## src/rtl/axi_write_vector_pkg.sv

```systemverilog
// Width helpers for axi_write_vector and its beat extractor.
package axi_write_vector_pkg;

  // Width needed to hold a vector length in 0..max_len.
  function automatic int unsigned len_w(input int unsigned max_len);
    return (max_len <= 1) ? 1 : $clog2(max_len + 1);
  endfunction

  // Most beats a vector of max_len bits can need on a w-bit stream (at least one).
  function automatic int unsigned max_beats(input int unsigned max_len, input int unsigned w);
    int unsigned nb;
    nb = (max_len + w - 1) / w;
    return (nb < 1) ? 1 : nb;
  endfunction

  // Width of a beat counter that can also hold the beat count itself.
  function automatic int unsigned beat_w(input int unsigned max_len, input int unsigned w);
    return $clog2(max_beats(max_len, w) + 1);
  endfunction

endpackage

```

## src/rtl/day10_pkg.sv

```systemverilog
// Shared day10 types: beat-ordering direction used by the vector readers and writers.
package day10_pkg;

  typedef enum logic {
    DIR__LEFT,
    DIR__RIGHT
  } dir_t;

endpackage

```

## src/rtl/axi_write_vector_if.sv

```systemverilog
// AXI-Stream link carrying vector beats (tdata/tvalid/tready/tlast).
interface axi_stream_if #(
  parameter int unsigned DATA_W = 8
) ();

  logic [DATA_W-1:0] tdata;
  logic              tvalid;
  logic              tready;
  logic              tlast;

  modport master (output tdata, output tvalid, output tlast, input tready);
  modport slave  (input tdata, input tvalid, input tlast, output tready);

endinterface

```

## src/rtl/axi_write_vector_beat_select.sv

```systemverilog
// vector_beat_select: combinational extractor of beat k of a vector, zero-padded,
// ordered MSB-first (DIR__LEFT) or LSB-first (DIR__RIGHT).
module vector_beat_select
  import day10_pkg::*;
  import axi_write_vector_pkg::*;
#(
  parameter int unsigned MAX_VEC_LENGTH = 8,
  parameter int unsigned AXI_DATA_WIDTH = 8,
  parameter dir_t        DIR            = DIR__LEFT,
  parameter int unsigned LEN_W          = len_w(MAX_VEC_LENGTH),
  parameter int unsigned IDX_W          = beat_w(MAX_VEC_LENGTH, AXI_DATA_WIDTH)
) (
  input  logic [MAX_VEC_LENGTH-1:0] vec_i,
  input  logic [LEN_W-1:0]          len_i,
  input  logic [IDX_W-1:0]          idx_i,
  output logic [AXI_DATA_WIDTH-1:0] beat_o
);

  localparam int unsigned EXT_W = MAX_VEC_LENGTH + AXI_DATA_WIDTH;
  localparam int unsigned SH_W  = $clog2(EXT_W + 1);

  logic [MAX_VEC_LENGTH-1:0] mask_c;
  logic [MAX_VEC_LENGTH-1:0] active_c;
  logic [EXT_W-1:0]          ext_c;
  logic [SH_W-1:0]           len_sh_c;
  logic [SH_W-1:0]           off_c;

  assign len_sh_c = SH_W'(len_i);
  assign off_c    = SH_W'(idx_i) * SH_W'(AXI_DATA_WIDTH);

  // Bits at or above the active length must never reach tdata.
  assign mask_c   = {MAX_VEC_LENGTH{1'b1}} >> (SH_W'(MAX_VEC_LENGTH) - len_sh_c);
  assign active_c = vec_i & mask_c;

  if (DIR == DIR__LEFT) begin : g_left
    // Zero tail below bit 0 supplies the low padding of the final partial beat.
    assign ext_c  = {active_c, {AXI_DATA_WIDTH{1'b0}}};
    assign beat_o = (off_c > len_sh_c) ? '0 : AXI_DATA_WIDTH'(ext_c >> (len_sh_c - off_c));
  end else begin : g_right
    assign ext_c  = {{AXI_DATA_WIDTH{1'b0}}, active_c};
    assign beat_o = AXI_DATA_WIDTH'(ext_c >> off_c);
  end

endmodule

```

## src/rtl/axi_write_vector.sv

```systemverilog
// axi_write_vector: serializes one runtime-length bit vector onto an AXI-Stream master.
// Define AXI_WRITE_VECTOR_ASSERT_EN to compile the protocol assertions.
module axi_write_vector
  import day10_pkg::*;
  import axi_write_vector_pkg::*;
#(
  parameter int unsigned MAX_VEC_LENGTH   = 8,
  parameter int unsigned AXI_DATA_WIDTH   = 8,
  parameter dir_t        WRITE_DIR        = DIR__LEFT,
  parameter int unsigned MAX_VEC_LENGTH_W = len_w(MAX_VEC_LENGTH)
) (
  input  logic                        clk,
  input  logic                        rst_n,
  input  logic                        start,
  input  logic [MAX_VEC_LENGTH_W-1:0] vec_length,
  input  logic                        vec_last,
  input  logic [MAX_VEC_LENGTH-1:0]   vec,
  output logic                        busy,
  output logic                        ready,
  axi_stream_if.master                data_out
);

  localparam int unsigned BEAT_W = beat_w(MAX_VEC_LENGTH, AXI_DATA_WIDTH);

  typedef enum logic [1:0] {
    IDLE,
    SEND,
    DONE
  } state_e;

  state_e                      state_q, state_d;
  logic [MAX_VEC_LENGTH-1:0]   vec_q, vec_d;
  logic [MAX_VEC_LENGTH_W-1:0] len_q, len_d;
  logic                        last_q, last_d;
  logic [BEAT_W-1:0]           nbeats_q, nbeats_d;
  logic [BEAT_W-1:0]           beat_q, beat_d;
  logic                        tvalid_q, tvalid_d;
  logic                        tlast_q, tlast_d;
  logic [AXI_DATA_WIDTH-1:0]   tdata_q, tdata_d;
  logic                        busy_q, busy_d;
  logic                        ready_q, ready_d;

  logic [MAX_VEC_LENGTH_W-1:0] len_clamp_c;
  logic [BEAT_W-1:0]           nbeats_c;
  logic [MAX_VEC_LENGTH-1:0]   sel_vec_c;
  logic [MAX_VEC_LENGTH_W-1:0] sel_len_c;
  logic [BEAT_W-1:0]           sel_idx_c;
  logic [AXI_DATA_WIDTH-1:0]   sel_beat_c;
  logic                        xfer_c;
  logic                        accept_c;

  assign len_clamp_c = (vec_length > MAX_VEC_LENGTH_W'(MAX_VEC_LENGTH))
                     ? MAX_VEC_LENGTH_W'(MAX_VEC_LENGTH) : vec_length;
  // A zero-length vector still occupies one all-zero beat so tlast framing survives.
  assign nbeats_c    = (len_clamp_c == '0) ? BEAT_W'(1)
                     : BEAT_W'((32'(len_clamp_c) + AXI_DATA_WIDTH - 1) / AXI_DATA_WIDTH);
  assign xfer_c      = tvalid_q && data_out.tready;
  assign accept_c    = (state_q == IDLE) && start;

  vector_beat_select #(
    .MAX_VEC_LENGTH (MAX_VEC_LENGTH),
    .AXI_DATA_WIDTH (AXI_DATA_WIDTH),
    .DIR            (WRITE_DIR),
    .LEN_W          (MAX_VEC_LENGTH_W),
    .IDX_W          (BEAT_W)
  ) u_beat_select (
    .vec_i  (sel_vec_c),
    .len_i  (sel_len_c),
    .idx_i  (sel_idx_c),
    .beat_o (sel_beat_c)
  );

  // Next-state logic: the extractor is fed from the inputs in IDLE (beat 0) and
  // from the captured vector otherwise (the beat following the current one).
  always_comb begin
    state_d   = state_q;
    vec_d     = vec_q;
    len_d     = len_q;
    last_d    = last_q;
    nbeats_d  = nbeats_q;
    beat_d    = beat_q;
    tvalid_d  = tvalid_q;
    tlast_d   = tlast_q;
    tdata_d   = tdata_q;
    busy_d    = busy_q;
    ready_d   = 1'b0;
    sel_vec_c = vec_q;
    sel_len_c = len_q;
    sel_idx_c = beat_q + BEAT_W'(1);

    unique case (state_q)
      IDLE: begin
        sel_vec_c = vec;
        sel_len_c = len_clamp_c;
        sel_idx_c = '0;
        if (start) begin
          state_d  = SEND;
          vec_d    = vec;
          len_d    = len_clamp_c;
          last_d   = vec_last;
          nbeats_d = nbeats_c;
          beat_d   = '0;
          tvalid_d = 1'b1;
          tdata_d  = sel_beat_c;
          tlast_d  = vec_last && (nbeats_c == BEAT_W'(1));
          busy_d   = 1'b1;
        end
      end
      SEND: begin
        if (xfer_c) begin
          beat_d = beat_q + BEAT_W'(1);
          if (beat_q == nbeats_q - BEAT_W'(1)) begin
            state_d  = DONE;
            tvalid_d = 1'b0;
            tlast_d  = 1'b0;
            tdata_d  = '0;
            ready_d  = 1'b1;
          end else begin
            tdata_d = sel_beat_c;
            tlast_d = last_q && (beat_q + BEAT_W'(1) == nbeats_q - BEAT_W'(1));
          end
        end
      end
      DONE: begin
        state_d = IDLE;
        busy_d  = 1'b0;
      end
      default: state_d = IDLE;
    endcase
  end

  always_ff @(posedge clk or negedge rst_n) begin
    if (!rst_n) begin
      state_q  <= IDLE;
      vec_q    <= '0;
      len_q    <= '0;
      last_q   <= 1'b0;
      nbeats_q <= '0;
      beat_q   <= '0;
      tvalid_q <= 1'b0;
      tlast_q  <= 1'b0;
      tdata_q  <= '0;
      busy_q   <= 1'b0;
      ready_q  <= 1'b0;
    end else begin
      state_q  <= state_d;
      vec_q    <= vec_d;
      len_q    <= len_d;
      last_q   <= last_d;
      nbeats_q <= nbeats_d;
      beat_q   <= beat_d;
      tvalid_q <= tvalid_d;
      tlast_q  <= tlast_d;
      tdata_q  <= tdata_d;
      busy_q   <= busy_d;
      ready_q  <= ready_d;
    end
  end

  assign data_out.tvalid = tvalid_q;
  assign data_out.tdata  = tdata_q;
  assign data_out.tlast  = tlast_q;
  assign busy            = busy_q;
  assign ready           = ready_q;

`ifdef AXI_WRITE_VECTOR_ASSERT_EN
  logic [BEAT_W-1:0] xfer_cnt_q;

  // Transfers seen since the current vector was accepted.
  always_ff @(posedge clk or negedge rst_n) begin
    if (!rst_n) begin
      xfer_cnt_q <= '0;
    end else if (accept_c) begin
      xfer_cnt_q <= '0;
    end else if (xfer_c) begin
      xfer_cnt_q <= xfer_cnt_q + BEAT_W'(1);
    end
  end

  a_hold_stable: assert property (@(posedge clk) disable iff (!rst_n)
    (data_out.tvalid && !data_out.tready) |=>
      (data_out.tvalid && $stable(data_out.tdata) && $stable(data_out.tlast)));

  a_ready_pulse: assert property (@(posedge clk) disable iff (!rst_n)
    ready |=> !ready);

  a_idle_quiet: assert property (@(posedge clk) disable iff (!rst_n)
    (state_q == IDLE) |-> !data_out.tvalid);

  a_beat_count: assert property (@(posedge clk) disable iff (!rst_n)
    ready |-> (xfer_cnt_q == nbeats_q));
`endif

endmodule

```

## src/flat_wrapper.sv

```systemverilog
// flat-port wrapper written by rule: the top's interface ports become plain ports
module axi_write_vector_flat import day10_pkg::*; import axi_write_vector_pkg::*;
#(
  parameter int unsigned MAX_VEC_LENGTH   = 8,
  parameter int unsigned AXI_DATA_WIDTH   = 8,
  parameter dir_t        WRITE_DIR        = DIR__LEFT,
  parameter int unsigned MAX_VEC_LENGTH_W = len_w(MAX_VEC_LENGTH)
)
  (clk, rst_n, start, vec_length, vec_last, vec, busy, ready, data_out_tdata, data_out_tvalid, data_out_tlast, data_out_tready);
  axi_stream_if #(.DATA_W((8))) data_out_i ();
  input  logic clk;
  input  logic rst_n;
  input  logic start;
  input  logic [MAX_VEC_LENGTH_W-1:0] vec_length;
  input  logic vec_last;
  input  logic [MAX_VEC_LENGTH-1:0] vec;
  output logic busy;
  output logic ready;
  output wire logic [$bits(data_out_i.tdata)-1:0] data_out_tdata;
  output wire logic [$bits(data_out_i.tvalid)-1:0] data_out_tvalid;
  output wire logic [$bits(data_out_i.tlast)-1:0] data_out_tlast;
  input wire logic [$bits(data_out_i.tready)-1:0] data_out_tready;
  assign data_out_tdata = data_out_i.tdata;
  assign data_out_tvalid = data_out_i.tvalid;
  assign data_out_tlast = data_out_i.tlast;
  assign data_out_i.tready = data_out_tready;
  axi_write_vector #(.MAX_VEC_LENGTH(MAX_VEC_LENGTH), .AXI_DATA_WIDTH(AXI_DATA_WIDTH), .WRITE_DIR(WRITE_DIR), .MAX_VEC_LENGTH_W(MAX_VEC_LENGTH_W)) u_core (.clk(clk), .rst_n(rst_n), .start(start), .vec_length(vec_length), .vec_last(vec_last), .vec(vec), .busy(busy), .ready(ready), .data_out(data_out_i));
endmodule
```

## config.mk

```make
export PLATFORM = asap7
export DESIGN_NAME = axi_write_vector_flat
export DESIGN_NICKNAME = d
export VERILOG_FILES = /design/src/rtl/axi_write_vector_pkg.sv /design/src/rtl/day10_pkg.sv /design/src/rtl/axi_write_vector_if.sv /design/src/rtl/axi_write_vector_beat_select.sv /design/src/rtl/axi_write_vector.sv /design/src/flat_wrapper.sv
export SDC_FILE = /design/constraint.sdc
export NUM_CORES = 1
export LEC_CHECK = 0
export BUFFER_PORTS_ARGS = -buffer_cell BUFx2_ASAP7_75t_R
export CORE_UTILIZATION = 45
export CORNER = TC
export CTS_BUF_LIST = BUFx16f_ASAP7_75t_R
export DETAILED_ROUTE_END_ITERATION = 8
export GPL_ROUTABILITY_DRIVEN = 0
export PLACE_DENSITY = 0.77
export SLEW_MARGIN = 25
export SYNTH_ARGS = -nofsm -noshare
export SYNTH_HDL_FRONTEND = slang
export SYNTH_SLANG_ARGS = --single-unit
```

## constraint.sdc

```tcl
# times in ps, capacitances in fF
create_clock -name clk -period 350 [get_ports clk]
set_clock_uncertainty 15 [all_clocks]
set_input_delay 87.5 -clock clk [delete_from_list [all_inputs] [get_ports clk]]
set_output_delay 87.5 -clock clk [all_outputs]
set_load 1 [all_outputs]
```

# Word level (Yosys, flattened, before mapping)
# Index checks and enable logic that the tools add are counted.
[totals]
regBits = 29
in_bits = 17
output_inout_bits = 12
word_cells = 70
[classes]
n_addsub = 6
n_lt_le_gt_ge = 2
n_eq_ne = 7
shift = 2
mux = 29
bitwise_logic = 1
reduce_logical = 12
[ops]
columns = ["cell", "n"]
rows = [
  ["8-bit 2-to-1 mux", 5],
  ["8-bit one-hot mux with 2 select lines", 1],
  ["16-bit by 5-bit >> shifter with 8-bit output", 1],
  ["1-bit 2-to-1 mux", 13],
  ["8-bit bitwise AND", 1],
  ["4-bit 2-to-1 mux", 2],
  ["1-bit one-hot mux with 2 select lines", 4],
  ["8-bit by 5-bit >> shifter with 8-bit output, first input constant", 1],
  ["2-bit 2-to-1 mux", 3],
  ["3-bit AND reduction", 2],
  ["4-bit by 4-bit subtractor with 5-bit output", 1],
  ["4-bit by 4-bit subtractor with 5-bit output, first input constant", 1],
  ["4-bit adder, second input constant", 1],
  ["4-bit > comparator", 1],
  ["4-bit > comparator, second input constant", 1],
  ["4-bit logical NOT", 1],
  ["2-bit by 1-bit inequality test with 1-bit output, second input constant", 2],
  ["2-bit one-hot mux with 2 select lines", 1],
  ["2-bit AND reduction", 2],
  ["4-bit AND reduction", 1],
  ["2-bit nonzero test", 2],
  ["4-bit by 1-bit subtractor with 4-bit output, second input constant", 1],
  ["1-bit logical AND", 3],
  ["1-bit equality test", 2],
  ["other kinds (6)", 6],
]

# Longest topological paths before layout
[logic_depth]
word_depth = 11
depth_mapped = 8
depth_no_buf = 6

# By module
# Synthesis repeated with hierarchy kept, for this count alone.
[hier_totals]
hier_cells = 192
hier_area_um2 = 27.308
[by_module_without_submodules]
columns = ["module", "n_inst", "cells_per_inst", "area_each_um2"]
rows = [
  ["axi_write_vector", 1, 138, 21.287],
  ["vector_beat_select", 1, 54, 6.022],
]

# Worst setup path before layout
# No wires, ideal clock.
[synth_path]
kind = "register -> register"
from = "register u_core.state_q[0]"
to = "register u_core.tdata_q[4] (netlist: u_core.data_out.tdata[4])"
t_arrival_ps = 296.7
slack_ps = 17.8
stages_incl_launch_ff = 8
path_buffers = 2
period_less_slack_ps = 332.2
path_cell_list = "DFFASRHQNx1 > BUFx12f > BUFx4f > OR3x1 > AO221x1 > NOR2x2 > AND5x1 > AO221x2"
[synth_between]
elab_chain_len = 10
word_cells_on_any_way = 20
cone_classes = "2 x add/sub; 1 x order compare; 3 x eq/ne; 2 x shift; 8 x mux; 1 x bitwise; 3 x reduce/logical"
[synth_rtl]
columns = ["element", "line", "source"]
rows = [
  ["start, declared", "axi_write_vector.sv:31", "state_e state_q, state_d;"],
  ["start signal, assigned", "axi_write_vector.sv:146", "state_q <= state_d;"],
  ["2-bit logical NOT", "--", ""],
  ["4-bit 2-to-1 mux", "axi_write_vector.sv:91", "unique case (state_q)"],
  ["4-bit by 4-bit subtractor with 5-bit output", "axi_write_vector_beat_select.sv:32", "assign mask_c = {MAX_VEC_LENGTH{1'b1}} >> (SH_W'(MAX_VEC_LENGTH) - len_sh_c);"],
  ["8-bit by 5-bit >> shifter with 8-bit output", "axi_write_vector_beat_select.sv:32", ""],
  ["8-bit bitwise AND", "axi_write_vector_beat_select.sv:33", "assign active_c = vec_i & mask_c;"],
  ["16-bit by 5-bit >> shifter with 8-bit output", "axi_write_vector_beat_select.sv:38", "assign beat_o = (off_c > len_sh_c) ? '0 : AXI_DATA_WIDTH'(ext_c >> (len_sh_c - off_c));"],
  ["8-bit 2-to-1 mux", "axi_write_vector_beat_select.sv:38", ""],
  ["8-bit 2-to-1 mux", "axi_write_vector.sv:112", "if (beat_q == nbeats_q - BEAT_W'(1)) begin"],
  ["8-bit 2-to-1 mux", "axi_write_vector.sv:110", "if (xfer_c) begin"],
  ["8-bit one-hot mux with 2 select lines", "axi_write_vector.sv:91", ""],
  ["end signal, assigned", "axi_write_vector.sv:154", "tdata_q <= tdata_d;"],
  ["end, declared", "axi_write_vector.sv:39", "logic [AXI_DATA_WIDTH-1:0] tdata_q, tdata_d;"],
]
# Several ways; a longest one is shown, not always the timed one. The select of a mux whose other input is x is not followed.
# A chain may end at the register's enable or synchronous reset.

# Final worst setup path
[layout_path]
from = "register u_core.state_q[1]"
to = "register u_core.tdata_q[3] (netlist: u_core.data_out.tdata[3])"
# The elaborated chain is that of the path after synthesis.

==> metrics.md <==
| Metric | Value |
|---|---|
| # rows | `30` |
| Port buffer count | `28` |
| Cell count after synthesis | `217` |
| Finished Core Util | `56.11%` |
| Worst IR drop on VDD | `4.889 mV` |
| Worst path cell trace | `BUFx6f -> AO21x1 -> OA31x2 -> BUFx6f -> OR2x2 -> OA221x2 -> OA211x2 -> AO221x2` |
| PwrDens | `21370 nW/um^2` |
| DRT Wirelength | `577 um` |
| Post-synth top area cell | `DFFASRHQNx1` |
| Most common cell type on the critical path | `BUFx6f` |
| Vias in the first global route | `2109` |
| Crit path to | `u_core.data_out.tdata[3]` |
| Flop and latch count out of synthesis | `29` |
| Slew @ Worst Pin | `133.5 ps` |
| Yosys cell types | `41` |
| Post-CTS Hold Buffers | `0` |
| Total grt overflow | `0` |
| TritonCTS clock tree | `done` |
| CP max FO | `9` |
| P_leak | `26.67 nW` |
| Die Span Y | `10.21 um` |
| Via count | `2238` |
| Hold Crit Class | `reg -> reg` |
| Synthesis warning total | `1` |
| DRC viols | `0` |
| Top achievable clock speed | `2.910 GHz` |
| Critical path depth in cells | `8` |
| Fin crit period | `343.6 ps` |
| Synth area leaders | `DFFASRHQNx1, AO21x1, INVx1` |
| Critical path's largest stage delay | `82 ps` |
| CP bufs+invs | `2` |
| Share of post-route cells with drive strength above 1 | `34.29%` |
| Post-CTS resize count | `0` |
| Reg2Reg Setup Slack | `6 ps` |
| Pin count of the biggest net entering global routing | `30` |
| Ys flop type | `DFFASRHQNx1` |
| Clk sinks | `29` |
| Drt first pass iters | `2` |
| Tot GR Track Use | `7.288%` |
| Worst path slowest cell | `DFFASRHQNx1` |
| Fin crit share | `98.18%` |
| Cell family with most CP delay | `compound AO/OA/AOI/OAI gates` |
| Top cells by count, synth | `DFFASRHQNx1, AO21x1, INVx1` |
| Worst setup startpoint | `u_core.state_q[1]` |
| Yosys top cell area share | `36.27%` |
| Sum Neg Setup Slack | `0 ps` |
| Layout fillers | `349` |
| CP required | `369 ps` |
| Post-Syn Area | `30.31 um^2` |
| Clk Latency, worst-skew pair | `40 ps` |
| Reg2reg path depth | `8` |
| Post-DRT Antenna Nets | `0` |
| Worst r2r src | `u_core.state_q[1]` |
| Switch share | `40.61%` |
| Max-cap violations | `0` |
| Post-DR wirelength/cell | `1.697 um` |
| Root Buffer | `BUFx16f` |
| Num ports | `29` |
| DRT iter0 DRCs | `43` |
| Count leader, synth | `DFFASRHQNx1` |
| Unrepaired setup endpoints after global routing | `false` |
| N_diodes | `0` |
| First-pass GRT wire length | `961 um` |
| Worst slew margin | `58.28%` |
| Mean Syn Cell Area | `0.1397 um^2` |
| Flop pwr share | `23.5%` |
| Int Pwr | `0.0004703 W` |
| Die W | `10.21 um` |
| Crit path launch type | `flip-flop` |
| RR Endpoint | `u_core.data_out.tdata[3]` |
| Htree depth | `2` |
| Clock share of power | `18.4%` |
| Area grow syn2layout | `22.27%` |
| Sequential area share after synthesis | `36.27%` |
| Die Area | `104.2 um^2` |
| Synth async-reset ratio | `100.0%` |
| Setup violators final | `0` |
| Pins Over Slew Limit | `0` |
| Post-CTS setup buffer count | `0` |
| Max clock buf depth | `2` |
| CTS clk-pin slew, worst paths | `10 ps` |
| Switching power total | `0.0003216 W` |
| Num CTS Buffers | `5` |
| Worst setup EP type | `flip-flop` |
| Crit path kind | `reg -> reg` |
| Net count, final | `296` |
| Final Hold Viols | `0` |
| Crit path DAT | `362 ps` |
| Initial Util | `45.89%` |
| Placeable Area | `66.05 um^2` |
| Vias per inst | `6.582` |
| Logic pwr share | `58.1%` |
| Run status | `completed` |
| DP Wirelength | `432.8 um` |
-- sequential cells by signal, summed over array words and instances (netlist names) --
register	count
u_core.state_q	2
u_core.busy	1
u_core.beat_q	1
u_core.len_q	4
u_core.data_out.tvalid	1
u_core.ready	1
u_core.data_out.tdata	8
u_core.data_out.tlast	1
u_core.last_q	1
u_core.nbeats_q	1
u_core.vec_q	8
-- cells by family after synthesis --
kind of cell              count (synthesis)  synth area share (%)
DFF                                      29                 36.27
xor gates and xnor gates                  2                 1.058
AOI/OAI and AO/OA                        78                 32.47
other                                     1                0.1443
and+or+nand+nor                          71                 22.61
buffers and inverters                    36                 7.456
-- area by class of cell --
type / count / area, um^2 / area share, %
timing repair buffer: 37 / 3.120 / 8.419
inverter: 26 / 1.137 / 3.068
tap: 60 / 1.750 / 4.721
clock inverter: 3 / 0.1750 / 0.4721
tie: 29 / 1.268 / 3.422
sequential: 29 / 10.99 / 29.66
clock buffer: 5 / 1.604 / 4.327
multi-input combinational: 151 / 17.01 / 45.91
-- metal layers --
layer  global-route usage (%)  vias to the layer above  wire length, um
M2                      17.02                     1228              230
M1                          -                      871                -
M6                          0                        0                0
M4                      2.604                       18               54
M7                          0                        -                0
M3                      14.08                      121              278
M5                      1.960                        0               14
-- worst register-to-register path, stage by stage, from the launching register on --
cell	delay [ps]
DFFASRHQNx1	82
BUFx6f	36
AO21x1	24
OA31x2	33
BUFx6f	24
OR2x2	26
OA221x2	29
OA211x2	33
AO221x2	36
-- placed cells by master (no fill, tap or decap), drive strengths merged --
master      n
NAND3       1
OR2         5
AOI21       9
AND3        6
AO211       1
XOR2        1
OA221       1
OA21        7
AOI221      2
AOI22       1
OA22        2
AO221       4
AO21       27
INV        29
OR4         4
OA211       4
AND4        7
NOR2       14
NAND2      11
AND5        1
AO32        6
AND2       14
DFFASRHQN  29
OR3         7
OAI21       5
OR5         1
BUF        42
OA31        5
AO31        4
XNOR2       1
TIEHI      29
-- worst min-delay path by stage --
stage / from / end / slack, ps / cells past startpoint
floorplan: u_core.data_out.tlast / u_core.data_out.tlast / 41 / 1
global placement: u_core.data_out.tlast / u_core.data_out.tlast / 43 / 1
detailed placement: u_core.data_out.tlast / u_core.data_out.tlast / 43 / 1
CTS: u_core.data_out.tlast / u_core.data_out.tlast / 43 / 1
global route: u_core.data_out.tlast / u_core.data_out.tlast / 46 / 1
finish: u_core.data_out.tlast / u_core.data_out.tlast / 42 / 1
-- metrics by stage --
stage               hold slack (ps)  worst slack, ps  power [W]  area, um^2  std cells
finish                        42.31            6.367  0.0007919       37.06        340
floorplan                     41.03            17.78  0.0005760       31.54        245
global route                  45.61           0.4963  0.0008218       37.06        340
detailed placement            43.44            7.305  0.0006419       35.20        331
CTS                           43.34            9.183  0.0007903       36.97        339
global placement              42.97            9.499  0.0006374       35.20        331
-- power groups by stage --
stage / Sequential (W) / Combinational [W] / Clock (W)
floorplan: 0.000186 / 0.000390 / 0
global placement: 0.000188 / 0.000450 / 0
detailed placement: 0.000189 / 0.000453 / 0
CTS: 0.000187 / 0.000456 / 0.000147
global route: 0.000189 / 0.000482 / 0.000150
finish: 0.000186 / 0.000460 / 0.000146
No activity file was read; power rests on OpenSTA's default activity.
